$ cat src/rtl/score_disp_pkg.sv
// Shared types and glyph geometry for the score overlay digit path.
// Imported by the sequencer, its converter and its ROM interface.
package score_disp_pkg;

    localparam int GLYPH_W    = 14;
    localparam int GLYPH_H    = 25;
    localparam int GLYPH_BITS = GLYPH_W * GLYPH_H;

    typedef enum logic [2:0] {
        IDLE,
        CONVERT,
        FETCH,
        WAIT,
        DONE
    } seq_state_t;

    typedef logic [3:0] bcd_t;

endpackage

$ cat src/rtl/score_digit_sequencer_if.sv
// Glyph ROM bus: one digit request out, one bitmap back.
// The sequencer is the master, the glyph ROM the slave.
interface score_digit_sequencer_if #(
    parameter int GLYPH_BITS = 350
);

    logic                  rom_req;
    logic [3:0]            rom_digit;
    logic [GLYPH_BITS-1:0] rom_bitmap;

    modport master (
        output rom_req,
        output rom_digit,
        input  rom_bitmap
    );

    modport slave (
        input  rom_req,
        input  rom_digit,
        output rom_bitmap
    );

endinterface

$ cat src/rtl/bin2bcd_serial.sv
// Serial double-dabble: one binary bit per cycle, SCORE_W cycles.
// bcd is stable once done has pulsed, until the next start.
module bin2bcd_serial #(
    parameter int SCORE_W    = 8,
    parameter int NUM_DIGITS = 3
) (
    input  logic                    clk,
    input  logic                    rst,
    input  logic                    start,
    input  logic [SCORE_W-1:0]      bin,
    output logic [NUM_DIGITS*4-1:0] bcd,
    output logic                    done
);

    localparam int CNT_W = $clog2(SCORE_W + 1);

    logic [SCORE_W-1:0]      sh;
    logic [CNT_W-1:0]        cnt;
    logic                    run;
    logic [NUM_DIGITS*4-1:0] adj;

    // add 3 to every nibble of 5 or more ahead of the shift
    always_comb begin
        adj = bcd;
        for (int i = 0; i < NUM_DIGITS; i++) begin
            if (bcd[i*4 +: 4] >= 4'd5) begin
                adj[i*4 +: 4] = bcd[i*4 +: 4] + 4'd3;
            end
        end
    end

    // load on start, then shift one binary bit into the BCD field per cycle
    always_ff @(posedge clk) begin
        if (rst) begin
            sh  <= '0;
            bcd <= '0;
            cnt <= '0;
            run <= 1'b0;
        end else if (start) begin
            sh  <= bin;
            bcd <= '0;
            cnt <= CNT_W'(SCORE_W);
            run <= 1'b1;
        end else if (run) begin
            {bcd, sh} <= {adj, sh} << 1;
            cnt       <= cnt - 1'b1;
            if (cnt == CNT_W'(1)) begin
                run <= 1'b0;
            end
        end
    end

    assign done = run && (cnt == CNT_W'(1));

endmodule

$ cat src/rtl/score_digit_sequencer.sv
// Converts the score once per frame and fetches one glyph per digit
// through a shared ROM, publishing all bitmaps together.
module score_digit_sequencer
    import score_disp_pkg::*;
#(
    parameter int SCORE_W       = 8,
    parameter int NUM_DIGITS    = 3,
    parameter int GLYPH_BITS    = score_disp_pkg::GLYPH_BITS,
    parameter int ROM_LAT       = 1,
    parameter int BLANK_LEADING = 1
) (
    input  logic                             Clk,
    input  logic                             Reset,
    input  logic                             frame_clk,
    input  logic [SCORE_W-1:0]               total_Score,
    score_digit_sequencer_if.master          rom,
    output logic [NUM_DIGITS*GLYPH_BITS-1:0] digit_bitmap,
    output logic                             busy,
    output logic                             done
);

    localparam int SLOT_W = (NUM_DIGITS > 1) ? $clog2(NUM_DIGITS) : 1;
    localparam int LAT_W  = (ROM_LAT > 1) ? $clog2(ROM_LAT) : 1;
    localparam logic [SLOT_W-1:0] TOP_SLOT = SLOT_W'(NUM_DIGITS - 1);
    localparam logic [LAT_W-1:0]  LAST_LAT = LAT_W'(ROM_LAT - 1);

    seq_state_t state;
    seq_state_t state_n;

    logic sync1;
    logic sync2;
    logic prev;
    logic rise;
    logic pending;
    logic start;
    logic conv_done;
    logic capture;
    logic zero_run;

    logic [NUM_DIGITS*4-1:0] bcd;
    logic [SLOT_W-1:0]       slot;
    logic [LAT_W-1:0]        lat;
    logic [NUM_DIGITS-1:0]   blank;
    bcd_t                    nib;

    logic [NUM_DIGITS-1:0][GLYPH_BITS-1:0] shadow;
    logic [NUM_DIGITS-1:0][GLYPH_BITS-1:0] shadow_n;

    // bring the frame strobe into the Clk domain and keep its last value
    always_ff @(posedge Clk) begin
        if (Reset) begin
            sync1 <= 1'b0;
            sync2 <= 1'b0;
            prev  <= 1'b0;
        end else begin
            sync1 <= frame_clk;
            sync2 <= sync1;
            prev  <= sync2;
        end
    end

    assign rise  = sync2 & ~prev;
    assign start = (state == IDLE) && (rise || pending);

    bin2bcd_serial #(
        .SCORE_W    (SCORE_W),
        .NUM_DIGITS (NUM_DIGITS)
    ) u_conv (
        .clk   (Clk),
        .rst   (Reset),
        .start (start),
        .bin   (total_Score),
        .bcd   (bcd),
        .done  (conv_done)
    );

    // a slot is blank while it and everything above it is zero
    always_comb begin
        blank    = '0;
        zero_run = 1'b1;
        for (int s = NUM_DIGITS - 1; s >= 0; s--) begin
            zero_run = zero_run & (bcd[s*4 +: 4] == 4'd0);
            blank[s] = (BLANK_LEADING != 0) && (s != 0) && zero_run;
        end
        nib = bcd[int'(slot)*4 +: 4];
    end

    // sequencer next state and ROM request
    always_comb begin
        state_n       = state;
        capture       = 1'b0;
        rom.rom_req   = 1'b0;
        rom.rom_digit = 4'd0;
        unique case (state)
            IDLE: begin
                if (start) state_n = CONVERT;
            end
            CONVERT: begin
                if (conv_done) state_n = FETCH;
            end
            FETCH: begin
                if (!blank[slot]) begin
                    rom.rom_req   = 1'b1;
                    rom.rom_digit = nib;
                end
                state_n = WAIT;
            end
            WAIT: begin
                if (lat == LAST_LAT) begin
                    capture = 1'b1;
                    state_n = (slot == '0) ? DONE : FETCH;
                end
            end
            DONE: begin
                state_n = IDLE;
            end
            default: begin
                state_n = IDLE;
            end
        endcase
    end

    assign busy = start || (state == CONVERT) ||
                  (state == FETCH) || (state == WAIT);
    assign done = (state == DONE);

    // shadow contents after this cycle's capture, if any
    always_comb begin
        shadow_n = shadow;
        if (capture) begin
            for (int s = 0; s < NUM_DIGITS; s++) begin
                if (SLOT_W'(s) == slot) begin
                    shadow_n[s] = blank[s] ? '0 : rom.rom_bitmap;
                end
            end
        end
    end

    // state, slot and latency counters, pending frame request
    always_ff @(posedge Clk) begin
        if (Reset) begin
            state   <= IDLE;
            slot    <= '0;
            lat     <= '0;
            pending <= 1'b0;
        end else begin
            state <= state_n;
            if (start) begin
                pending <= 1'b0;
            end else if (rise && (state != IDLE)) begin
                pending <= 1'b1;
            end
            if (state == CONVERT) begin
                slot <= TOP_SLOT;
            end else if (capture && (slot != '0)) begin
                slot <= slot - 1'b1;
            end
            if (state == FETCH) begin
                lat <= '0;
            end else if (state == WAIT) begin
                lat <= lat + 1'b1;
            end
        end
    end

    // shadow capture; publish all slots together with the last capture
    always_ff @(posedge Clk) begin
        if (Reset) begin
            shadow       <= '0;
            digit_bitmap <= '0;
        end else begin
            shadow <= shadow_n;
            if (capture && (slot == '0)) begin
                digit_bitmap <= shadow_n;
            end
        end
    end

endmodule

$ cat src/flat_wrapper.sv
// flat-port wrapper written by rule: the top's interface ports become plain ports
module score_digit_sequencer_flat import score_disp_pkg::*;
#(
    parameter int SCORE_W       = 8,
    parameter int NUM_DIGITS    = 3,
    parameter int GLYPH_BITS    = score_disp_pkg::GLYPH_BITS,
    parameter int ROM_LAT       = 1,
    parameter int BLANK_LEADING = 1
)
  (Clk, Reset, frame_clk, total_Score, digit_bitmap, busy, done, rom_rom_req, rom_rom_digit, rom_rom_bitmap);
  score_digit_sequencer_if #(.GLYPH_BITS(GLYPH_BITS)) rom_i ();
  input  logic Clk;
  input  logic Reset;
  input  logic frame_clk;
  input  logic [SCORE_W-1:0] total_Score;
  output logic [NUM_DIGITS*GLYPH_BITS-1:0] digit_bitmap;
  output logic busy;
  output logic done;
  output wire logic [$bits(rom_i.rom_req)-1:0] rom_rom_req;
  output wire logic [$bits(rom_i.rom_digit)-1:0] rom_rom_digit;
  input wire logic [$bits(rom_i.rom_bitmap)-1:0] rom_rom_bitmap;
  assign rom_rom_req = rom_i.rom_req;
  assign rom_rom_digit = rom_i.rom_digit;
  assign rom_i.rom_bitmap = rom_rom_bitmap;
  score_digit_sequencer #(.SCORE_W(SCORE_W), .NUM_DIGITS(NUM_DIGITS), .GLYPH_BITS(GLYPH_BITS), .ROM_LAT(ROM_LAT), .BLANK_LEADING(BLANK_LEADING)) u_core (.Clk(Clk), .Reset(Reset), .frame_clk(frame_clk), .total_Score(total_Score), .rom(rom_i), .digit_bitmap(digit_bitmap), .busy(busy), .done(done));
endmodule
$ cat config.mk
export PLATFORM = asap7
export DESIGN_NAME = score_digit_sequencer_flat
export DESIGN_NICKNAME = d
export VERILOG_FILES = /design/src/rtl/score_disp_pkg.sv /design/src/rtl/score_digit_sequencer_if.sv /design/src/rtl/bin2bcd_serial.sv /design/src/rtl/score_digit_sequencer.sv /design/src/flat_wrapper.sv
export SDC_FILE = /design/constraint.sdc
export NUM_CORES = 2
export LEC_CHECK = 0
export ABC_AREA = 0
export BUFFER_PORTS_ARGS = -buffer_cell BUFx2_ASAP7_75t_R
export CAP_MARGIN = 25
export CORE_AREA = 1 1 47.5 47.7
export CORNER = WC
export DETAILED_ROUTE_END_ITERATION = 6
export DIE_AREA = 0 0 48.5 48.7
export PLACE_DENSITY = 0.82
export SLEW_MARGIN = 20
export SYNTH_ARGS = -nofsm -noshare
export SYNTH_HDL_FRONTEND = slang
export SYNTH_SLANG_ARGS = --single-unit
$ cat constraint.sdc
# times in ps, capacitances in fF
create_clock -name Clk -period 930 [get_ports Clk]
set_clock_uncertainty 10 [all_clocks]
set_input_delay 139.5 -clock Clk [delete_from_list [all_inputs] [get_ports Clk]]
set_output_delay 139.5 -clock Clk [all_outputs]
set_load 0.5 [all_outputs]
# == Word level (Yosys, flattened, before mapping) ==
# Index checks and enable logic that the tools add are counted.
# word_totals
ff_bits,2135
output_inout_bits,1057
# classes
add_sub_neg,6
n_lt_le_gt_ge,4
n_eq_ne,10
shifts,1
muxes,31
bitwise_logic,3
reduce_logical,21
# op_table
op,count
$mux 350,5
$mux 1050,1
$mux 4,6
$mux 8,2
$mux 3,5
$ge 4x3->1 const B,3
$pmux 3 s4,1
$shiftx 12x5->4,1
$add 4x2->4 const B,2
$logic_not 4->1,2
$mux 1,8
$eq 3x2->1 const B,2
$reduce_bool 2->1,3
$reduce_or 2->1,3
$logic_and 1x1->1,5
$eq 4x1->1 const B,1
$logic_or 1x1->1,4
$mux 2,2
$ne 2x1->1 const B,2
$sub 4x1->4 const B,1
$add 3x2->3 const B,1
$eq 3x1->1 const B,1
$eq 3x3->1 const B,1
$logic_not 3->1,1
other kinds (12),13

# == Depth between registers and ports, before layout ==
# depth
ltp_word,7
ltp_mapped,9

# == Cells and area by module ==
# A second synthesis with hierarchy kept.
# hier_totals
hier_cells,8579
hier_area_um2,1123.535
# modules_own_cells
mod,instances,cells_each,area_per_inst_um2,seq_area_each_um2
score_digit_sequencer,1,8423,1104.056,513.216
bin2bcd_serial,1,156,19.479,7.290

# == Worst setup path after synthesis ==
# No wires, ideal clock.
# synth_timing
kind,input-to-reg
start,input port Reset
end,register u_core.shadow[679] in the netlist's numbering
setup_time_ps,28.3
t_arrival_ps,407.0
slack_ps,484.7
path_stages,6
path_cell_list,BUFx2 > INVx1 > BUFx2 > BUFx2 > BUFx2 > OA21x2
# synth_lines
item,line,rtl
start: declaration,flat_wrapper.sv:13,input logic Reset;
end signal: assignment,score_digit_sequencer.sv:172,shadow <= shadow_n;
end: declaration,score_digit_sequencer.sv:46,logic [NUM_DIGITS-1:0][GLYPH_BITS-1:0] shadow;
# No word-level cell between the ends.

# == Worst setup path in the final report ==
# layout_timing
start,register u_core.slot[0]
end,register u_core.shadow[816] in the netlist's numbering
# layout_via
elab_chain_len,3
# layout_rtl
item,line,rtl
start: declaration,score_digit_sequencer.sv:41,logic [SLOT_W-1:0] slot;
start signal: assignment,score_digit_sequencer.sv:156,slot <= slot - 1'b1;
$eq 2x2->1,score_digit_sequencer.sv:132,if (SLOT_W'(s) == slot) begin
$mux 350,score_digit_sequencer.sv:132,
$mux 1050,score_digit_sequencer.sv:130,if (capture) begin
# Every way passes these cells.
# A chain may end at the register's enable or synchronous reset.

==> results.rst <==
.. list-table::
   :header-rows: 1

   * - Metric
     - Value
   * - Filler cell count in the final layout
     - 9,769
   * - Area of all placed cells without fillers
     - 1240 sq um
   * - Unrepaired setup endpoints after global routing
     - no
   * - Number of resized instances in the post-cts repair step
     - 0
   * - CTS tree
     - done
   * - Non-filler cells in the finished layout
     - 9,805
   * - Drt drc
     - 0
   * - Std cell rows
     - 172
   * - R2r startpoint
     - u_core.slot[0]
   * - Final period util
     - 0.738
   * - Number of cells after detailed placement
     - 9,612
   * - Footprint of the flip-flops and latches
     - 521 sq um
   * - Dpl cell area
     - 1180 sq um
   * - Slowest stage cell on the critical path
     - OR5x2_ASAP7_75t_R
   * - Arrival time at the worst endpoint
     - 792 ps
   * - Leakage Power
     - 18,300 nW
   * - Power per Cell Area
     - 3120 nW/um^2
   * - Routability congestion estimate from global placement
     - 0.604
   * - Area of the multi-input gates
     - 466 sq um
   * - Mean post-synth cell area
     - 0.135 sq um
   * - Final ANT Viol Nets
     - 0
   * - Post-placement setup slack
     - 282 ps
   * - F_max
     - 1460 MHz
   * - Type of the most critical hold path
     - in -> reg
   * - Leading register cell type out of synthesis
     - DFFHQNx1_ASAP7_75t_R
   * - Least setup slack across all paths after layout
     - 244 ps
   * - Number of hold violations in the final report
     - 0
   * - First element of the critical path
     - u_core.slot[0]
   * - Total count of max-transition violations in the final report
     - 0
   * - Minimum period implied by the final worst setup slack
     - 686 ps
   * - Grt peak-use layer
     - M2
   * - CTS Hold Buffers Added
     - 0
   * - Number of buffers inserted during clock tree synthesis
     - 96
   * - Placeable Area
     - 2160 sq um
   * - Number of buffers between clock root and the deepest sink
     - 3
   * - Clock transition at the registers of the reported paths
     - 26 ps
   * - Final routed wirelength across all metal layers
     - 29,400 um
   * - CP required
     - 1035 ps
   * - Count of buffers inserted at the top-level ports
     - 1,417
   * - Max H-tree Level
     - 3
   * - Via count of the first global-routing pass
     - 68,900
   * - Max-capacitance violation count
     - 0
   * - Cells traversed along the worst timing path
     - NAND2x1 > OR5x2 > BUFx2 > BUFx6f > BUFx10 > OAI22x1 > AND2x2
   * - Number of I/O pins
     - 1,418
   * - Delay contributed by the slowest stage of the critical path
     - 170 ps
   * - Final setup violation count
     - 0
   * - Worst hold start
     - rom_rom_bitmap[49]
   * - Diode insertion count for antenna repair
     - 0
   * - Post-CTS Setup Inserts
     - 0
   * - Sequential element share of the synthesized area
     - 0.468
   * - Count of nets after finishing
     - 9,656
   * - DR iter-0 viols
     - 1,617
   * - Clk Tree Root Cell
     - BUFx16f_ASAP7_75t_R
   * - Area growth from synthesis to layout
     - 11.9%
   * - Total power of the final layout
     - 3.88 mW
   * - Synthesized area
     - 1110 sq um
   * - Worst slack on hold paths
     - 24.0 ps
   * - Core occupancy in the finished layout
     - 0.577
   * - Share of post-route cells with drive strength above 1
     - 0.311
   * - WL per Instance
     - 3.00 um
   * - Nature of the critical path endpoint
     - flop
   * - Die Ht
     - 48.7 um
   * - M4 capacity usage during global routing
     - 0.0659
   * - M3 Usage GRT
     - 0.282
   * - Die X-Extent
     - 48.5 um
   * - All-layer global routing usage
     - 0.144
   * - GRT overflow
     - 0
   * - Number of clock sinks seen by CTS
     - 1,785
   * - Worst-skew pair later-pin latency
     - 144 ps
   * - Actual slew at the worst max-slew pin
     - 303 ps
   * - Number of buffers and inverters on the critical path
     - 3
   * - Outcome
     - finished, final reports clean
   * - Wire length of the first global-routing pass
     - 42,600 um
   * - Setup crit start kind
     - flop
   * - Initial Utilization
     - 0.516
   * - Post-Syn Nets
     - 8,625
   * - Type of the worst setup path
     - reg -> reg
   * - Post-Syn Instances
     - 8,264
   * - Floorplan die area
     - 2360 sq um
   * - Pin count of the biggest net entering global routing
     - 104
   * - Total Neg Setup Slack
     - 0 ps
   * - Max IR drop VDD
     - 0.00236 V
   * - Estimated wirelength of the detail-placed design
     - 21,700 um
   * - Slew headroom
     - 0.0516
   * - Dominant delay contributor by cell family on the critical path
     - simple AND/OR/NAND/NOR gates
   * - Number of flip-flops and latches in the synthesized netlist
     - 1,785
   * - Per-cell via count in the routed design
     - 7.92
   * - Crit Path Max Fanout
     - 17
   * - Via count
     - 77,600
   * - Count of synthesis-stage warnings from yosys
     - 1
   * - Number of distinct standard cells referenced by the synthesized netlist
     - 29
   * - Initial DRT Pass Iterations
     - 6
   * - Async set-reset flop share out of synthesis
     - 0
   * - Grt M2 use
     - 0.317
[report_power, final]
part	internal (mW)	switching, mW	leakage, nW
combinational	0.137	0.215	12700
sequential	1.87	0.0275	4480
clock	0.969	0.641	1170
total	2.98	0.883	18300
[path summary, 6_finish.rpt]
path | cells past startpoint | to | slack, ps
worst max-delay path | 7 | u_core.shadow[816] | 244
worst min-delay path | 3 | u_core.digit_bitmap[49] | 24
worst max register to register | 7 | u_core.shadow[816] | 244
worst min register to register | 1 | u_core.sync2 | 62
[cells by family (layout without fill, tap and decap cells)]
family / Yosys count / count (layout) / share of synthesized area
flip-flops: 1785 / 1785 / 0.468
XOR/XNOR: 4 / 4 / 0.000577
buffers and inverters: 2112 / 3222 / 0.112
AO/OA/AOI/OAI: 2522 / 2522 / 0.274
AND/OR/NAND/NOR: 1841 / 1841 / 0.145
[layout make-up]
cell class / count / area share
clock inverter: 23 / 0.00306
tap: 431 / 0.0101
multi-input combinational: 4367 / 0.375
timing repair buffer: 1620 / 0.103
clock buffer: 154 / 0.0410
inverter: 1425 / 0.0501
sequential: 1785 / 0.418
[synth_stat cells, types with 350 or more instances]
library cell | n | area, sq um
NOR2x1_ASAP7_75t_R | 366 | 32.0
AOI211x1_ASAP7_75t_R | 354 | 61.9
OAI22x1_ASAP7_75t_R | 350 | 51.0
INVx1_ASAP7_75t_R | 1425 | 62.3
AOI21x1_ASAP7_75t_R | 708 | 82.6
NAND2x1_ASAP7_75t_R | 724 | 63.3
DFFHQNx1_ASAP7_75t_R | 1785 | 521
AND3x1_ASAP7_75t_R | 358 | 31.3
AND2x2_ASAP7_75t_R | 366 | 32.0
AO21x1_ASAP7_75t_R | 360 | 31.5
OA21x2_ASAP7_75t_R | 725 | 74.0
BUFx2_ASAP7_75t_R | 375 | 27.3
[state kept, by name (all words and copies together), names as in the netlist]
signal and count:
u_core.digit_bitmap 1050, u_core.shadow 700, u_core.u_conv.bcd 12, u_core.u_conv.sh 8
u_core.u_conv.cnt 4, u_core.state 3, u_core.slot 2, u_core.lat 1
u_core.pending 1, u_core.prev 1, u_core.sync1 1, u_core.sync2 1
u_core.u_conv.run 1
[metal layers]
metal | vias up | share of wire | routed length (um)
M7 | - | 0.00024 | 7
M2 | 42000 | 0.32 | 9520
M5 | 28 | 0.047 | 1370
M3 | 5998 | 0.47 | 13700
M1 | 28500 | - | -
M4 | 1099 | 0.16 | 4710
M6 | 10 | 0.0033 | 98
[placed cells by master, fill, tap and decap left out, drive strengths merged, types with 4 or more instances in the layout]
master and n:
AND2 366, AND3 358, AND4 7, AO21 360, AO221 6, AOI21 708, AOI211 354, BUF 1774
CKINVDC 6, DFFHQN 1785, INV 1442, NAND2 724, NOR2 366, OA21 725, OA211 11, OAI22 350
OR2 4, OR3 12, XNOR2 4
[worst min-delay path, cell delays in order]
cell and delay (ps):
BUFx2_ASAP7_75t_R 27, NAND2x1_ASAP7_75t_R 20, AOI21x1_ASAP7_75t_R 16
Power figures use the tool's default switching activity.
